$ cat src/rtl/axi4_pkg.sv
// -----------------------------------------------------------------------------
// axi4_pkg
// Shared AXI4 constants and the write-DMA state type.
//   AXI_RESP_*  : BRESP/RRESP encodings
//   AXI_BURST_* : AWBURST/ARBURST encodings
//   dma_state_e : write-DMA controller states
// -----------------------------------------------------------------------------
package axi4_pkg;

    localparam logic [1:0] AXI_RESP_OKAY   = 2'b00;
    localparam logic [1:0] AXI_RESP_EXOKAY = 2'b01;
    localparam logic [1:0] AXI_RESP_SLVERR = 2'b10;
    localparam logic [1:0] AXI_RESP_DECERR = 2'b11;

    localparam logic [1:0] AXI_BURST_FIXED = 2'b00;
    localparam logic [1:0] AXI_BURST_INCR  = 2'b01;
    localparam logic [1:0] AXI_BURST_WRAP  = 2'b10;

    typedef enum logic [2:0] {
        IDLE,
        ADDR,
        DATA,
        RESP,
        DONE
    } dma_state_e;

endpackage

$ cat src/rtl/axi4_burst_calc.sv
// -----------------------------------------------------------------------------
// axi4_burst_calc
// Combinational burst sizing: beats = min(remaining, MAXB, beats left in the
// current 4 KB page). The address is expected to be STBW-aligned, so at least
// one beat always fits in the page.
//   addr      : in,  12  page offset (addr[11:0]) of the next burst
//   remaining : in,  REMW beats still to be written for the command
//   beats     : out, 9   beats for the next burst (1..256)
// -----------------------------------------------------------------------------
module axi4_burst_calc #(
    parameter int REMW = 17,
    parameter int STBW = 32,
    parameter int MAXB = 16
) (
    input  logic [11:0]     addr,
    input  logic [REMW-1:0] remaining,
    output logic [8:0]      beats
);

    localparam int SZW = $clog2(STBW);

    logic [12:0] page_beats;

    always_comb begin
        page_beats = (13'd4096 - {1'b0, addr}) >> SZW;
        beats      = 9'(MAXB);
        // remaining[8:0] is only taken when it is already below MAXB (<=256)
        if (remaining < REMW'(MAXB)) begin
            beats = remaining[8:0];
        end
        // page_beats[8:0] is only taken when it is below the current limit
        if (page_beats < 13'(beats)) begin
            beats = page_beats[8:0];
        end
    end

endmodule

$ cat src/rtl/axi4_m_dma_w.sv
// -----------------------------------------------------------------------------
// axi4_m_dma_w
// Stream-to-AXI4 write DMA. A command (id, start address, byte count) is split
// into INCR bursts of at most MAXB beats that never cross a 4 KB page. Only one
// burst is outstanding at a time. Write data is passed straight through from
// the input stream to the W channel; the last beat of the command carries a
// partial strobe when the byte count is not a multiple of STBW. Any non-OKAY
// BRESP or BID mismatch makes the completion report an error.
// Ports:
//   i_clk, i_rst                 : clock, async active-high reset
//   i_cmd_* / o_cmd_ready        : command handshake (id, addr, bytes)
//   i_dat_* / o_dat_ready        : write-data stream
//   o_m_aw* / i_m_awready        : AXI4 AW channel (registered outputs)
//   o_m_w*  / i_m_wready         : AXI4 W channel
//   i_m_b*  / o_m_bready         : AXI4 B channel
//   o_done_valid, o_done_err     : one-cycle completion pulse and status
// -----------------------------------------------------------------------------
module axi4_m_dma_w
    import axi4_pkg::*;
#(
    parameter int TAGW = 3,
    parameter int ADRW = 32,
    parameter int DATW = 256,
    parameter int STBW = DATW / 8,
    parameter int LENW = 16,
    parameter int MAXB = 16
) (
    input  logic            i_clk,
    input  logic            i_rst,
    input  logic            i_cmd_valid,
    output logic            o_cmd_ready,
    input  logic [TAGW-1:0] i_cmd_id,
    input  logic [ADRW-1:0] i_cmd_addr,
    input  logic [LENW-1:0] i_cmd_bytes,
    input  logic            i_dat_valid,
    output logic            o_dat_ready,
    input  logic [DATW-1:0] i_dat_data,
    output logic [TAGW-1:0] o_m_awid,
    output logic [ADRW-1:0] o_m_awaddr,
    output logic [7:0]      o_m_awlen,
    output logic [2:0]      o_m_awsize,
    output logic [1:0]      o_m_awburst,
    output logic            o_m_awvalid,
    input  logic            i_m_awready,
    output logic [DATW-1:0] o_m_wdata,
    output logic [STBW-1:0] o_m_wstrb,
    output logic            o_m_wlast,
    output logic            o_m_wvalid,
    input  logic            i_m_wready,
    input  logic [TAGW-1:0] i_m_bid,
    input  logic [1:0]      i_m_bresp,
    input  logic            i_m_bvalid,
    output logic            o_m_bready,
    output logic            o_done_valid,
    output logic            o_done_err
);

    localparam int SZW  = $clog2(STBW);
    localparam int REMW = LENW + 1;     // ceil(bytes/STBW) can never exceed this

    dma_state_e      state_reg, state_next;
    logic [TAGW-1:0] id_reg, id_next;
    logic [ADRW-1:0] addr_reg, addr_next;
    logic [SZW-1:0]  tail_reg, tail_next;   // bytes mod STBW
    logic [REMW-1:0] rem_reg, rem_next;
    logic [8:0]      beat_reg, beat_next;
    logic            err_reg, err_next;

    logic [TAGW-1:0] awid_reg;
    logic [ADRW-1:0] awaddr_reg;
    logic [7:0]      awlen_reg;
    logic [2:0]      awsize_reg;
    logic [1:0]      awburst_reg;
    logic            awvalid_reg;

    logic [8:0]      calc_beats;
    logic [8:0]      burst_beats;
    logic            aw_load;
    logic            last_burst;
    logic [STBW-1:0] tail_mask;

    // Burst length of the AW currently in flight; awlen holds it until the B.
    assign burst_beats = {1'b0, awlen_reg} + 9'd1;
    assign last_burst  = (rem_reg == REMW'(burst_beats));

    // Sized from the values being loaded so the AW fields are registered on
    // the same edge that enters ADDR, with no extra bubble cycle.
    axi4_burst_calc #(
        .REMW (REMW),
        .STBW (STBW),
        .MAXB (MAXB)
    ) u_burst_calc (
        .addr      (addr_next[11:0]),
        .remaining (rem_next),
        .beats     (calc_beats)
    );

    assign aw_load = (state_next == ADDR) && (state_reg != ADDR);

    genvar gi;
    generate
        for (gi = 0; gi < STBW; gi++) begin : g_tail_mask
            assign tail_mask[gi] = (gi < int'(tail_reg));
        end
    endgenerate

    always_comb begin
        state_next   = state_reg;
        id_next      = id_reg;
        addr_next    = addr_reg;
        tail_next    = tail_reg;
        rem_next     = rem_reg;
        beat_next    = beat_reg;
        err_next     = err_reg;
        o_cmd_ready  = 1'b0;
        o_dat_ready  = 1'b0;
        o_m_wvalid   = 1'b0;
        o_m_wlast    = 1'b0;
        o_m_bready   = 1'b0;
        o_done_valid = 1'b0;
        o_done_err   = 1'b0;

        case (state_reg)
            IDLE: begin
                // Gated by reset so ready is low for the whole reset window.
                o_cmd_ready = ~i_rst;
                if (i_cmd_valid) begin
                    id_next    = i_cmd_id;
                    addr_next  = i_cmd_addr & ~ADRW'(STBW - 1);
                    tail_next  = i_cmd_bytes[SZW-1:0];
                    rem_next   = (REMW'(i_cmd_bytes) + REMW'(STBW - 1)) >> SZW;
                    err_next   = 1'b0;
                    state_next = (i_cmd_bytes == '0) ? DONE : ADDR;
                end
            end
            ADDR: begin
                if (i_m_awready) begin
                    beat_next  = '0;
                    state_next = DATA;
                end
            end
            DATA: begin
                o_m_wvalid  = i_dat_valid;
                o_dat_ready = i_m_wready;
                o_m_wlast   = (beat_reg == {1'b0, awlen_reg});
                if (i_dat_valid && i_m_wready) begin
                    beat_next = beat_reg + 9'd1;
                    if (o_m_wlast) begin
                        state_next = RESP;
                    end
                end
            end
            RESP: begin
                o_m_bready = 1'b1;
                if (i_m_bvalid) begin
                    if ((i_m_bresp != AXI_RESP_OKAY) || (i_m_bid != id_reg)) begin
                        err_next = 1'b1;
                    end
                    rem_next   = rem_reg - REMW'(burst_beats);
                    addr_next  = addr_reg + (ADRW'(burst_beats) << SZW);
                    state_next = (rem_next != '0) ? ADDR : DONE;
                end
            end
            DONE: begin
                o_done_valid = 1'b1;
                o_done_err   = err_reg;
                state_next   = IDLE;
            end
            default: state_next = IDLE;
        endcase
    end

    always_ff @(posedge i_clk or posedge i_rst) begin
        if (i_rst) begin
            state_reg   <= IDLE;
            id_reg      <= '0;
            addr_reg    <= '0;
            tail_reg    <= '0;
            rem_reg     <= '0;
            beat_reg    <= '0;
            err_reg     <= 1'b0;
            awid_reg    <= '0;
            awaddr_reg  <= '0;
            awlen_reg   <= '0;
            awsize_reg  <= '0;
            awburst_reg <= '0;
            awvalid_reg <= 1'b0;
        end else begin
            state_reg   <= state_next;
            id_reg      <= id_next;
            addr_reg    <= addr_next;
            tail_reg    <= tail_next;
            rem_reg     <= rem_next;
            beat_reg    <= beat_next;
            err_reg     <= err_next;
            awvalid_reg <= (state_next == ADDR);
            if (aw_load) begin
                awid_reg    <= id_next;
                awaddr_reg  <= addr_next;
                awlen_reg   <= 8'(calc_beats - 9'd1);
                awsize_reg  <= 3'(SZW);
                awburst_reg <= AXI_BURST_INCR;
            end
        end
    end

    assign o_m_awid    = awid_reg;
    assign o_m_awaddr  = awaddr_reg;
    assign o_m_awlen   = awlen_reg;
    assign o_m_awsize  = awsize_reg;
    assign o_m_awburst = awburst_reg;
    assign o_m_awvalid = awvalid_reg;

    assign o_m_wdata = i_dat_data;
    assign o_m_wstrb = (o_m_wlast && last_burst && (tail_reg != '0)) ? tail_mask : '1;

endmodule

$ cat config.mk
export PLATFORM = asap7
export DESIGN_NAME = axi4_m_dma_w
export DESIGN_NICKNAME = d
export VERILOG_FILES = /design/src/rtl/axi4_pkg.sv /design/src/rtl/axi4_burst_calc.sv /design/src/rtl/axi4_m_dma_w.sv
export SDC_FILE = /design/constraint.sdc
export NUM_CORES = 1
export LEC_CHECK = 0
export ABC_AREA = 1
export BUFFER_PORTS_ARGS = -buffer_cell BUFx2_ASAP7_75t_R
export CAP_MARGIN = 25
export CELL_PAD_IN_SITES_DETAIL_PLACEMENT = 0
export CELL_PAD_IN_SITES_GLOBAL_PLACEMENT = 1
export CORE_MARGIN = 1
export CORE_UTILIZATION = 32
export CORNER = WC
export DETAILED_ROUTE_END_ITERATION = 8
export HOLD_SLACK_MARGIN = 5.0
export PLACE_DENSITY_LB_ADDON = 0.15
export SLEW_MARGIN = 15
export SYNTH_ARGS = -nofsm -noshare
export SYNTH_HDL_FRONTEND = slang
export SYNTH_HIERARCHICAL = 1
export SYNTH_MINIMUM_KEEP_SIZE = 0
export SYNTH_SLANG_ARGS = --single-unit
$ cat constraint.sdc
# times in ps, capacitances in fF
create_clock -name i_clk -period 1198 [get_ports i_clk]
set_input_delay 299.5 -clock i_clk [delete_from_list [all_inputs] [get_ports i_clk]]
set_output_delay 299.5 -clock i_clk [all_outputs]
set_load 2 [all_outputs]
======== Word level (Yosys, flattened, before mapping) ========
Cells that the tools add are included.
word-level totals
  register bits ........................... 116
  bits in latches ......................... 0
  bits in writable memories ............... 0
  memory bits (read-only) ................. 0
  input bits .............................. 319
  output and inout bits ................... 344
  word-level logic and storage cells ...... 116
  memories kept ........................... 0
operators by class
  add/sub/neg operators ................... 7
  multiply operators ...................... 0
  div/mod/pow operators ................... 0
  order comparisons ....................... 33
  equal/unequal tests ..................... 14
  shifts and indexed selects .............. 0
  mux-type cells .......................... 33
  bitwise logic cells ..................... 1
  reductions and logical operators ........ 15
operators with widths
  kind                    count
  $mux 32                 3
  $lt 5x5->1 const A      15
  $pmux 32 s2             1
  $lt 4x5->1 const A      8
  $mux 17                 2
  $pmux 17 s2             1
  $add 32x14->32          1
  $mux 3                  9
  $mux 9                  3
  $lt 3x5->1 const A      4
  $pmux 9 s2              1
  $add 16x5->17 const B   1
  $eq 17x9->1             1
  $lt 17x5->1 const B     1
  $reduce_bool 17->1      1
  $sub 17x9->17           1
  $logic_not 16->1        1
  $sub 13x12->13 const A  1
  $pmux 3 s4              1
  $lt 1x5->1 const A      2
  $lt 2x5->1 const A      2
  $mux 1                  10
  $ne 2x2->1 const B      5
  $add 8x1->9 const B     1
  other kinds (20)        27

======== Depth between registers and ports, before layout ========
Gate-level depths: netlist of the first run.
  depth after elaboration ................. 9
  gate-level depth with buffers ........... 34
  depth with buffers taken out ............ 32

======== Cells and area by module ========
The synthesis of the first run kept the hierarchy.
by module, submodules not included
  module           times used  cells each  area an instance (um2)
  axi4_m_dma_w     1           1327        156.341
  axi4_burst_calc  1           86          8.194

======== Least setup slack after synthesis of the first run ========
OpenSTA, ideal clock, no wires.
  path type ............................... input -> register
  start point ............................. in i_cmd_bytes[3]
  end point ............................... reg awlen_reg[7] (netlist: o_m_awlen[7])
  setup time .............................. 36.0 ps
  data arrival time ....................... 1249.3 ps
  data required time ...................... 1162.0 ps
  setup slack ............................. -87.4 ps
  stages on the path ...................... 30
  path through ............................ OR4x1 -> OA21x2 -> AND3x1 -> AND3x1 -> NAND2x1 -> NOR2x1 -> NAND2x1 -> NOR2x1 -> NAND2x1 -> INVx1 -> AO21x1 -> OAI21x1 -> NOR2x1 -> NAND2x1 -> NOR2x1 -> NAND2x1 -> NOR2x1 -> AND2x2 -> NAND2x1 -> NAND2x1 -> NAND2x1 -> AOI21x1 -> NAND2x1 -> NAND2x1 -> OR4x1 -> OR3x1 -> NOR2x1 -> XOR2x2 -> NAND3x1 -> NAND2x2
on the way
  cells in the longest elaborated chain, start to end .. 8
  elaborated cells between the ends (all ways) .. 14
  those cells by class .................... add/sub (2); order compare (2); eq/ne (1); mux (7); reduce/logical (2)
ends and longest elaborated chain
  item                     line                   source
  start, declared          axi4_m_dma_w.sv:34     input logic [LENW-1:0] i_cmd_bytes,
  $add 16x5->17 (*)        axi4_m_dma_w.sv:131    rem_next = (REMW'(i_cmd_bytes) + REMW'(STBW - 1)) >> SZW;
  $mux 17 (*)              axi4_m_dma_w.sv:127    if (i_cmd_valid) begin
  $pmux 17 s2 (*)          axi4_m_dma_w.sv:123    case (state_reg)
  named net rem_next[10]   axi4_m_dma_w.sv:65     logic [REMW-1:0] rem_reg, rem_next;
  $lt 17x5->1 (*)          axi4_burst_calc.sv:28  if (remaining < REMW'(MAXB)) begin
  $mux 9 (*)               axi4_burst_calc.sv:28
  $lt 8x9->1               axi4_burst_calc.sv:32  if (page_beats < 13'(beats)) begin
  $mux 8 (*)               axi4_burst_calc.sv:32
  named net calc_beats[0]  axi4_m_dma_w.sv:76     logic [8:0] calc_beats;
  $sub 8x1->8 (*)          axi4_m_dma_w.sv:200    awlen_reg <= 8'(calc_beats - 9'd1);
  end signal, assigned     axi4_m_dma_w.sv:200
  end, declared            axi4_m_dma_w.sv:71     logic [7:0] awlen_reg;
The timed path passes the listed nets; every way through them passes the cells marked *.
A chain may end at the register's enable or synchronous reset.

======== Worst setup path after layout of the first run ========
Ends and elaborated chain as after synthesis.

==> results of run 1 <==
==> area by class of cell <==
cell class                      instances  area (µm²)
Fill cell                            2594         330
Multi-Input combinational cell        768        87.5
Sequential cell                       115        43.6
Timing Repair Buffer                  269        20.4
Inverter                              185        8.41
Clock buffer                           19        5.58
Tie cell                              121        5.29
Tap cell                              166        4.84
Clock inverter                         13        1.44
==> stage by stage <==
| stage | utilization, % | area, µm² | hold slack (ps) |
|---|---|---|---|
| final | 34.9 | 177 | 93.0 |
| after CTS | 34.6 | 175 | 93.7 |
| after global placement | 33.1 | 168 | 92.7 |
| after detailed placement | 33.1 | 168 | 93.7 |
| after floorplan | - | 170 | 90.3 |
| after global routing | 34.9 | 177 | 96.5 |
==> power by group <==
part | total, µW | internal, µW | switching (µW)
Combinational | 641 | 263 | 377
Clock | 134 | 83.1 | 50.7
Sequential | 162 | 132 | 29.9
==> worst min-delay path by stage <==
stage | startpoint | endpoint | slack, ps | depth (start not counted)
4_1_cts | addr_reg[3] | addr_reg[3] | 94 | 1
6_report | addr_reg[3] | addr_reg[3] | 93 | 1
3_3_place_gp | addr_reg[3] | addr_reg[3] | 93 | 1
5_1_grt | addr_reg[4] | addr_reg[4] | 97 | 1
3_5_place_dp | addr_reg[3] | addr_reg[3] | 94 | 1
2_1_floorplan | addr_reg[3] | addr_reg[3] | 90 | 1
==> metal layers <==
layer  wire length, µm  vias to the layer above
M1                   -                     4249
M2                1760                     6120
M3                1830                      551
M6                  67                       30
M4                 568                      450
M5                 434                      134
M7                  36                        -
==> worst reg2reg max path: cells and delay by family, from the launching register on <==
kind | cells | stage delay [ps]
XOR/XNOR | 3 | 137
adder cells (fa/ha/maj) | 2 | 75
flip-flops | 1 | 117
AND/OR/NAND/NOR | 16 | 473
buffers and inverters | 4 | 131
AO/OA/AOI/OAI | 6 | 211
==> what timing repair did <==
item,4_1_cts,5_1_grt
setup buffers,1,15
pin swaps,3,37
endpoints found under the setup margin,2,5
gates resized for setup,3,11
==> layout by cell type, fill, tap and decap left out, types with 37 or more instances in the layout <==
master and n:
NAND2x2 50, OAI21x1 101, OA21x2 37, NOR2x1 92
AO21x1 60, TIEHIx1 116, INVx1 172, NAND2x1 89
AND3x1 46, BUFx2 251, DFFASRHQNx1 115, NAND3x1 60
AND2x2 45
==> qor.yml, run 1 <==
timing:
  clock-skew-final_ps: 8.45
  setup_tns_ps: 0
  min_period_over_period_pct: 98.7
  setup_slack_ps: 15.3
  setup_viol: 0
  max_slew.worst_pin.slew_ps: 227
  rsz0062_at_grt: "yes"
  maxSlewViolCount: 0
  clock.fmax_mhz: 846
  slew_headroom_pct: 29.1
  period_minus_slack_ps: 1183
  finalHoldViolCount: 0
worst_setup_path:
  cp.depth: 31
  cp_common_cell: "NAND2x1"
  crit_start: "i_cmd_bytes[3]"
  required_ps: 1270
  endpoint_kind: "register"
  critPathLaunchType: "input port"
  cp_slowest_cell: "OR4x1"
  reg2reg_slack_ps: 18
  cp_data_arrival_time_ps: 1255
  r2r_start: "o_m_awlen[0]"
  worstSetupPathType: "input port to register"
  cp_top_family: "simple AND/OR/NAND/NOR gates"
  reg2reg_depth: 31
  cp_max_fo: 5
  r2r-end: "o_m_awlen[7]"
  crit_end: "o_m_awlen[7]"
  cp.buffers_inverters: 3
  cpPeakStageDelay_ps: 70
floorplanning:
  dieArea_um2: 609
  core_um2: 507
  die_x_um: 24.7
  start_util_pct: 32.4
  fp-row-count: 83
  num_io_pins: 663
  die_y_um: 24.7
placed_design:
  portBuffers: 142
  dp_hpwl_um: 3780
  pre_cts_ws_ps: -104
  dp.cells: 1610
  globalplace.congestion: 0.578
routing:
  drtIter0Drc: 273
  vias: 11500
  vias_per_cell: 6.96
  wirelength_um: 4700
  ant_nets: 0
  drtPass1Iterations: 6
  wl_per_cell_um: 2.84
  post-route-drc-count: 0
cells_and_area:
  syn_to_final_growth_pct: 7.62
  diodes: 0
  fin_nets: 1799
  instances_no_fill: 1656
  drive_gt1_share_pct: 34.3
cts:
  clkLatencyLatePin_ps: 118
  cts_max_level: 4
  clkSinkCount: 115
  numCtsBuffers: 17
  ctsHoldBuffers: 0
  cts.path.max_buffers: 2
  cts_tree: "done"
  clock-root-buffer: "BUFx8"
  clkTransAtPathRegs_ps: 19
flow_run:
  maxCapViolCount: 0
power_and_ir_drop:
  p_leak_uw: 1.79
  peakVddDrop_uv: 1950
  total_power_uw: 937
  power.density_nw_per_um2: 5290
synth:
  syn_area_um2: 164
  synth_cells: 1412
  avgSynthCellArea_um2: 0.116
  yosysWarningCount: 33
grt:
  grtUsageTotal_pct: 9.22
  grt_pass1_wl_um: 6720
  grt_overflow: 0
  use_m3_pct: 14.9
  top_usage_layer: "M2"
  grt_max_degree: 53
  use_m2_pct: 19.4
  grt_pass1_vias: 10500
  grtUsagem4_pct: 5.42
run_status:
  status: "complete, no violations"
hold_path:
  hp-class: "register to register"
Power figures use the tool's default switching activity.
==> inputs of run 2 (changes only) <==
--- a/config.mk
+++ b/config.mk
@@ -14,6 +14,7 @@
 export CORE_UTILIZATION = 32
 export CORNER = WC
 export DETAILED_ROUTE_END_ITERATION = 8
+export GPL_TIMING_DRIVEN = 0
 export HOLD_SLACK_MARGIN = 5.0
 export PLACE_DENSITY_LB_ADDON = 0.15
 export SLEW_MARGIN = 15
==> qor.yml, run 2 (synthesized netlist as in run 1, its figures left out) <==
cells_and_area:
  instances_no_fill: 2176
  final_common_cell: "BUFx2"
  diodes: 0
  layout_common_cells: "753 x BUFx2, 170 x INVx1, 116 x TIEHIx1, 115 x DFFASRHQNx1, 101 x OAI21x1"
  drive_gt1_share_pct: 51.6
  syn_to_final_growth_pct: 32.2
  fin_nets: 2319
worst_setup_path:
  worstSetupPathType: "input port to register"
  cp_data_arrival_time_ps: 1289
  cp_slowest_cell: "OR4x1"
  cp_common_cell: "NAND2x1"
  r2r_start: "o_m_awlen[0]"
  cpPeakStageDelay_ps: 74
  endpoint_kind: "register"
  critPathLaunchType: "input port"
  required_ps: 1271
  crit_start: "i_cmd_bytes[1]"
  cp_max_fo: 5
grt:
  grt_pass1_wl_um: 7570
  grt_max_degree: 44
  grtUsagem4_pct: 5.23
  grt_overflow: 0
  grt_pass1_vias: 13200
  grtUsageTotal_pct: 10.0
  top_usage_layer: "M2"
  use_m2_pct: 22.2
  use_m3_pct: 17.9
floorplanning:
  num_io_pins: 663
  core_um2: 507
  dieArea_um2: 609
  fp-row-count: 83
  die_x_um: 24.7
  die_y_um: 24.7
  start_util_pct: 32.4
power_and_ir_drop:
  power.density_nw_per_um2: 4480
  peakVddDrop_uv: 1420
  pwr-share-clk_pct: 14.1
  pwr-share-seq_pct: 16.2
  comb_power_share_pct: 69.7
  swShare_pct: 48.2
  switchingPower_uw: 470
  power.internal_uw: 502
  p_leak_uw: 2.36
  total_power_uw: 974
cts:
  clkSinkCount: 115
  numCtsBuffers: 17
  clkTransAtPathRegs_ps: 19
  clkLatencyLatePin_ps: 117
  cts.path.max_buffers: 2
  clock-root-buffer: "BUFx8"
  cts_max_level: 4
  cts_tree: "done"
routing:
  wl_per_cell_um: 2.36
  vias: 14000
  ant_nets: 0
  wirelength_um: 5150
  post-route-drc-count: 0
  vias_per_cell: 6.43
  drtPass1Iterations: 5
  drtIter0Drc: 205
hold_path:
  hp-class: "register to register"
  hold_start: "addr_reg[3]"
timing:
  clock-skew-final_ps: 8.51
  period_minus_slack_ps: 1216
  rsz0062_at_grt: "yes"
  min_period_over_period_pct: 102
  hold_ws_ps: 92.9
  max_slew.worst_pin.slew_ps: 178
  maxSlewViolCount: 0
  setup_slack_ps: -18.5
  slew_headroom_pct: 44.5
  finalHoldViolCount: 0
  clock.fmax_mhz: 822
  setup_viol: 3
placed_design:
  globalplace.congestion: 0.636
  portBuffers: 397
  dp.cells: 2095
  dp_hpwl_um: 4300
run_status:
  status: "finished, violations left"
  violations: "setup timing"
flow_run:
  maxCapViolCount: 0
-- run 2: changes by cell type in the layout (fill, tap and decap cells not counted), sizes merged --
| cell | previous run | this run |
|---|---|---|
| CKINVDC | 1 | 2 |
| INV | 197 | 194 |
| BUF | 288 | 810 |
-- run 2: area by class of cell --
| cell class | count | area (µm²) |
|---|---|---|
| Fill cell | 2675 | 290 |
| Multi-Input combinational cell | 768 | 88.0 |
| Sequential cell | 115 | 43.6 |
| Timing Repair Buffer | 448 | 33.8 |
| Buffer | 341 | 25.9 |
| Inverter | 185 | 8.44 |
| Clock buffer | 21 | 5.96 |
| Tie cell | 121 | 5.29 |
| Tap cell | 166 | 4.84 |
| Clock inverter | 11 | 1.53 |
-- run 2: path summary, 6_finish.rpt --
path / to / slack, ps / cells after the start
setup / recovery: o_m_awlen[7] / -18 / 31
hold / removal: addr_reg[3] / 93 / 1
setup reg to reg: o_m_awlen[7] / -3 / 33
hold reg to reg: addr_reg[3] / 93 / 1
max in group asynchronous: beat_reg[8] / 853 / 3
min in group asynchronous: addr_reg[17] / 214 / 2
-- run 2: power by group through the flow --
stage / clock (µW) / sequential (µW) / combinational [µW]
detailed placement: 0 / 159 / 654
global route: 144 / 160 / 716
floorplan: 0 / 156 / 553
CTS: 140 / 158 / 665
global placement: 0 / 159 / 652
finish: 137 / 158 / 679
-- run 2: through the flow --
step	setup TNS, ps	area [µm²]	utilization, %	worst slack (ps)
after CTS	-90.4	214	42.2	-43.2
after global placement	-1024	204	40.1	-204
after global routing	-179	217	42.9	-54.8
final	-45.9	217	42.9	-18.5
after detailed placement	-1069	204	40.3	-209
after floorplan	-181	170	-	-70.0
-- run 2: repair_timing --
item,in CTS,in global routing
setup buffers,19,30
pin swaps,28,52
gates resized for setup,22,21
setup endpoints to repair,7,7
hold buffers,0,0
gates cloned,0,0
-- run 2: critical path, delay by kind of cell --
family,cells,cell delay [ps]
simple gates,21,725
xor+xnor,1,37
buf+inv,4,64
compound gates,5,156
-- run 2: metal layers --
metal | vias to the layer above | routed length [µm]
M6 | 0 | 0
M3 | 1049 | 2200
M2 | 7260 | 1950
M5 | 0 | 373
M4 | 400 | 617
M7 | - | 0
M1 | 5291 | -
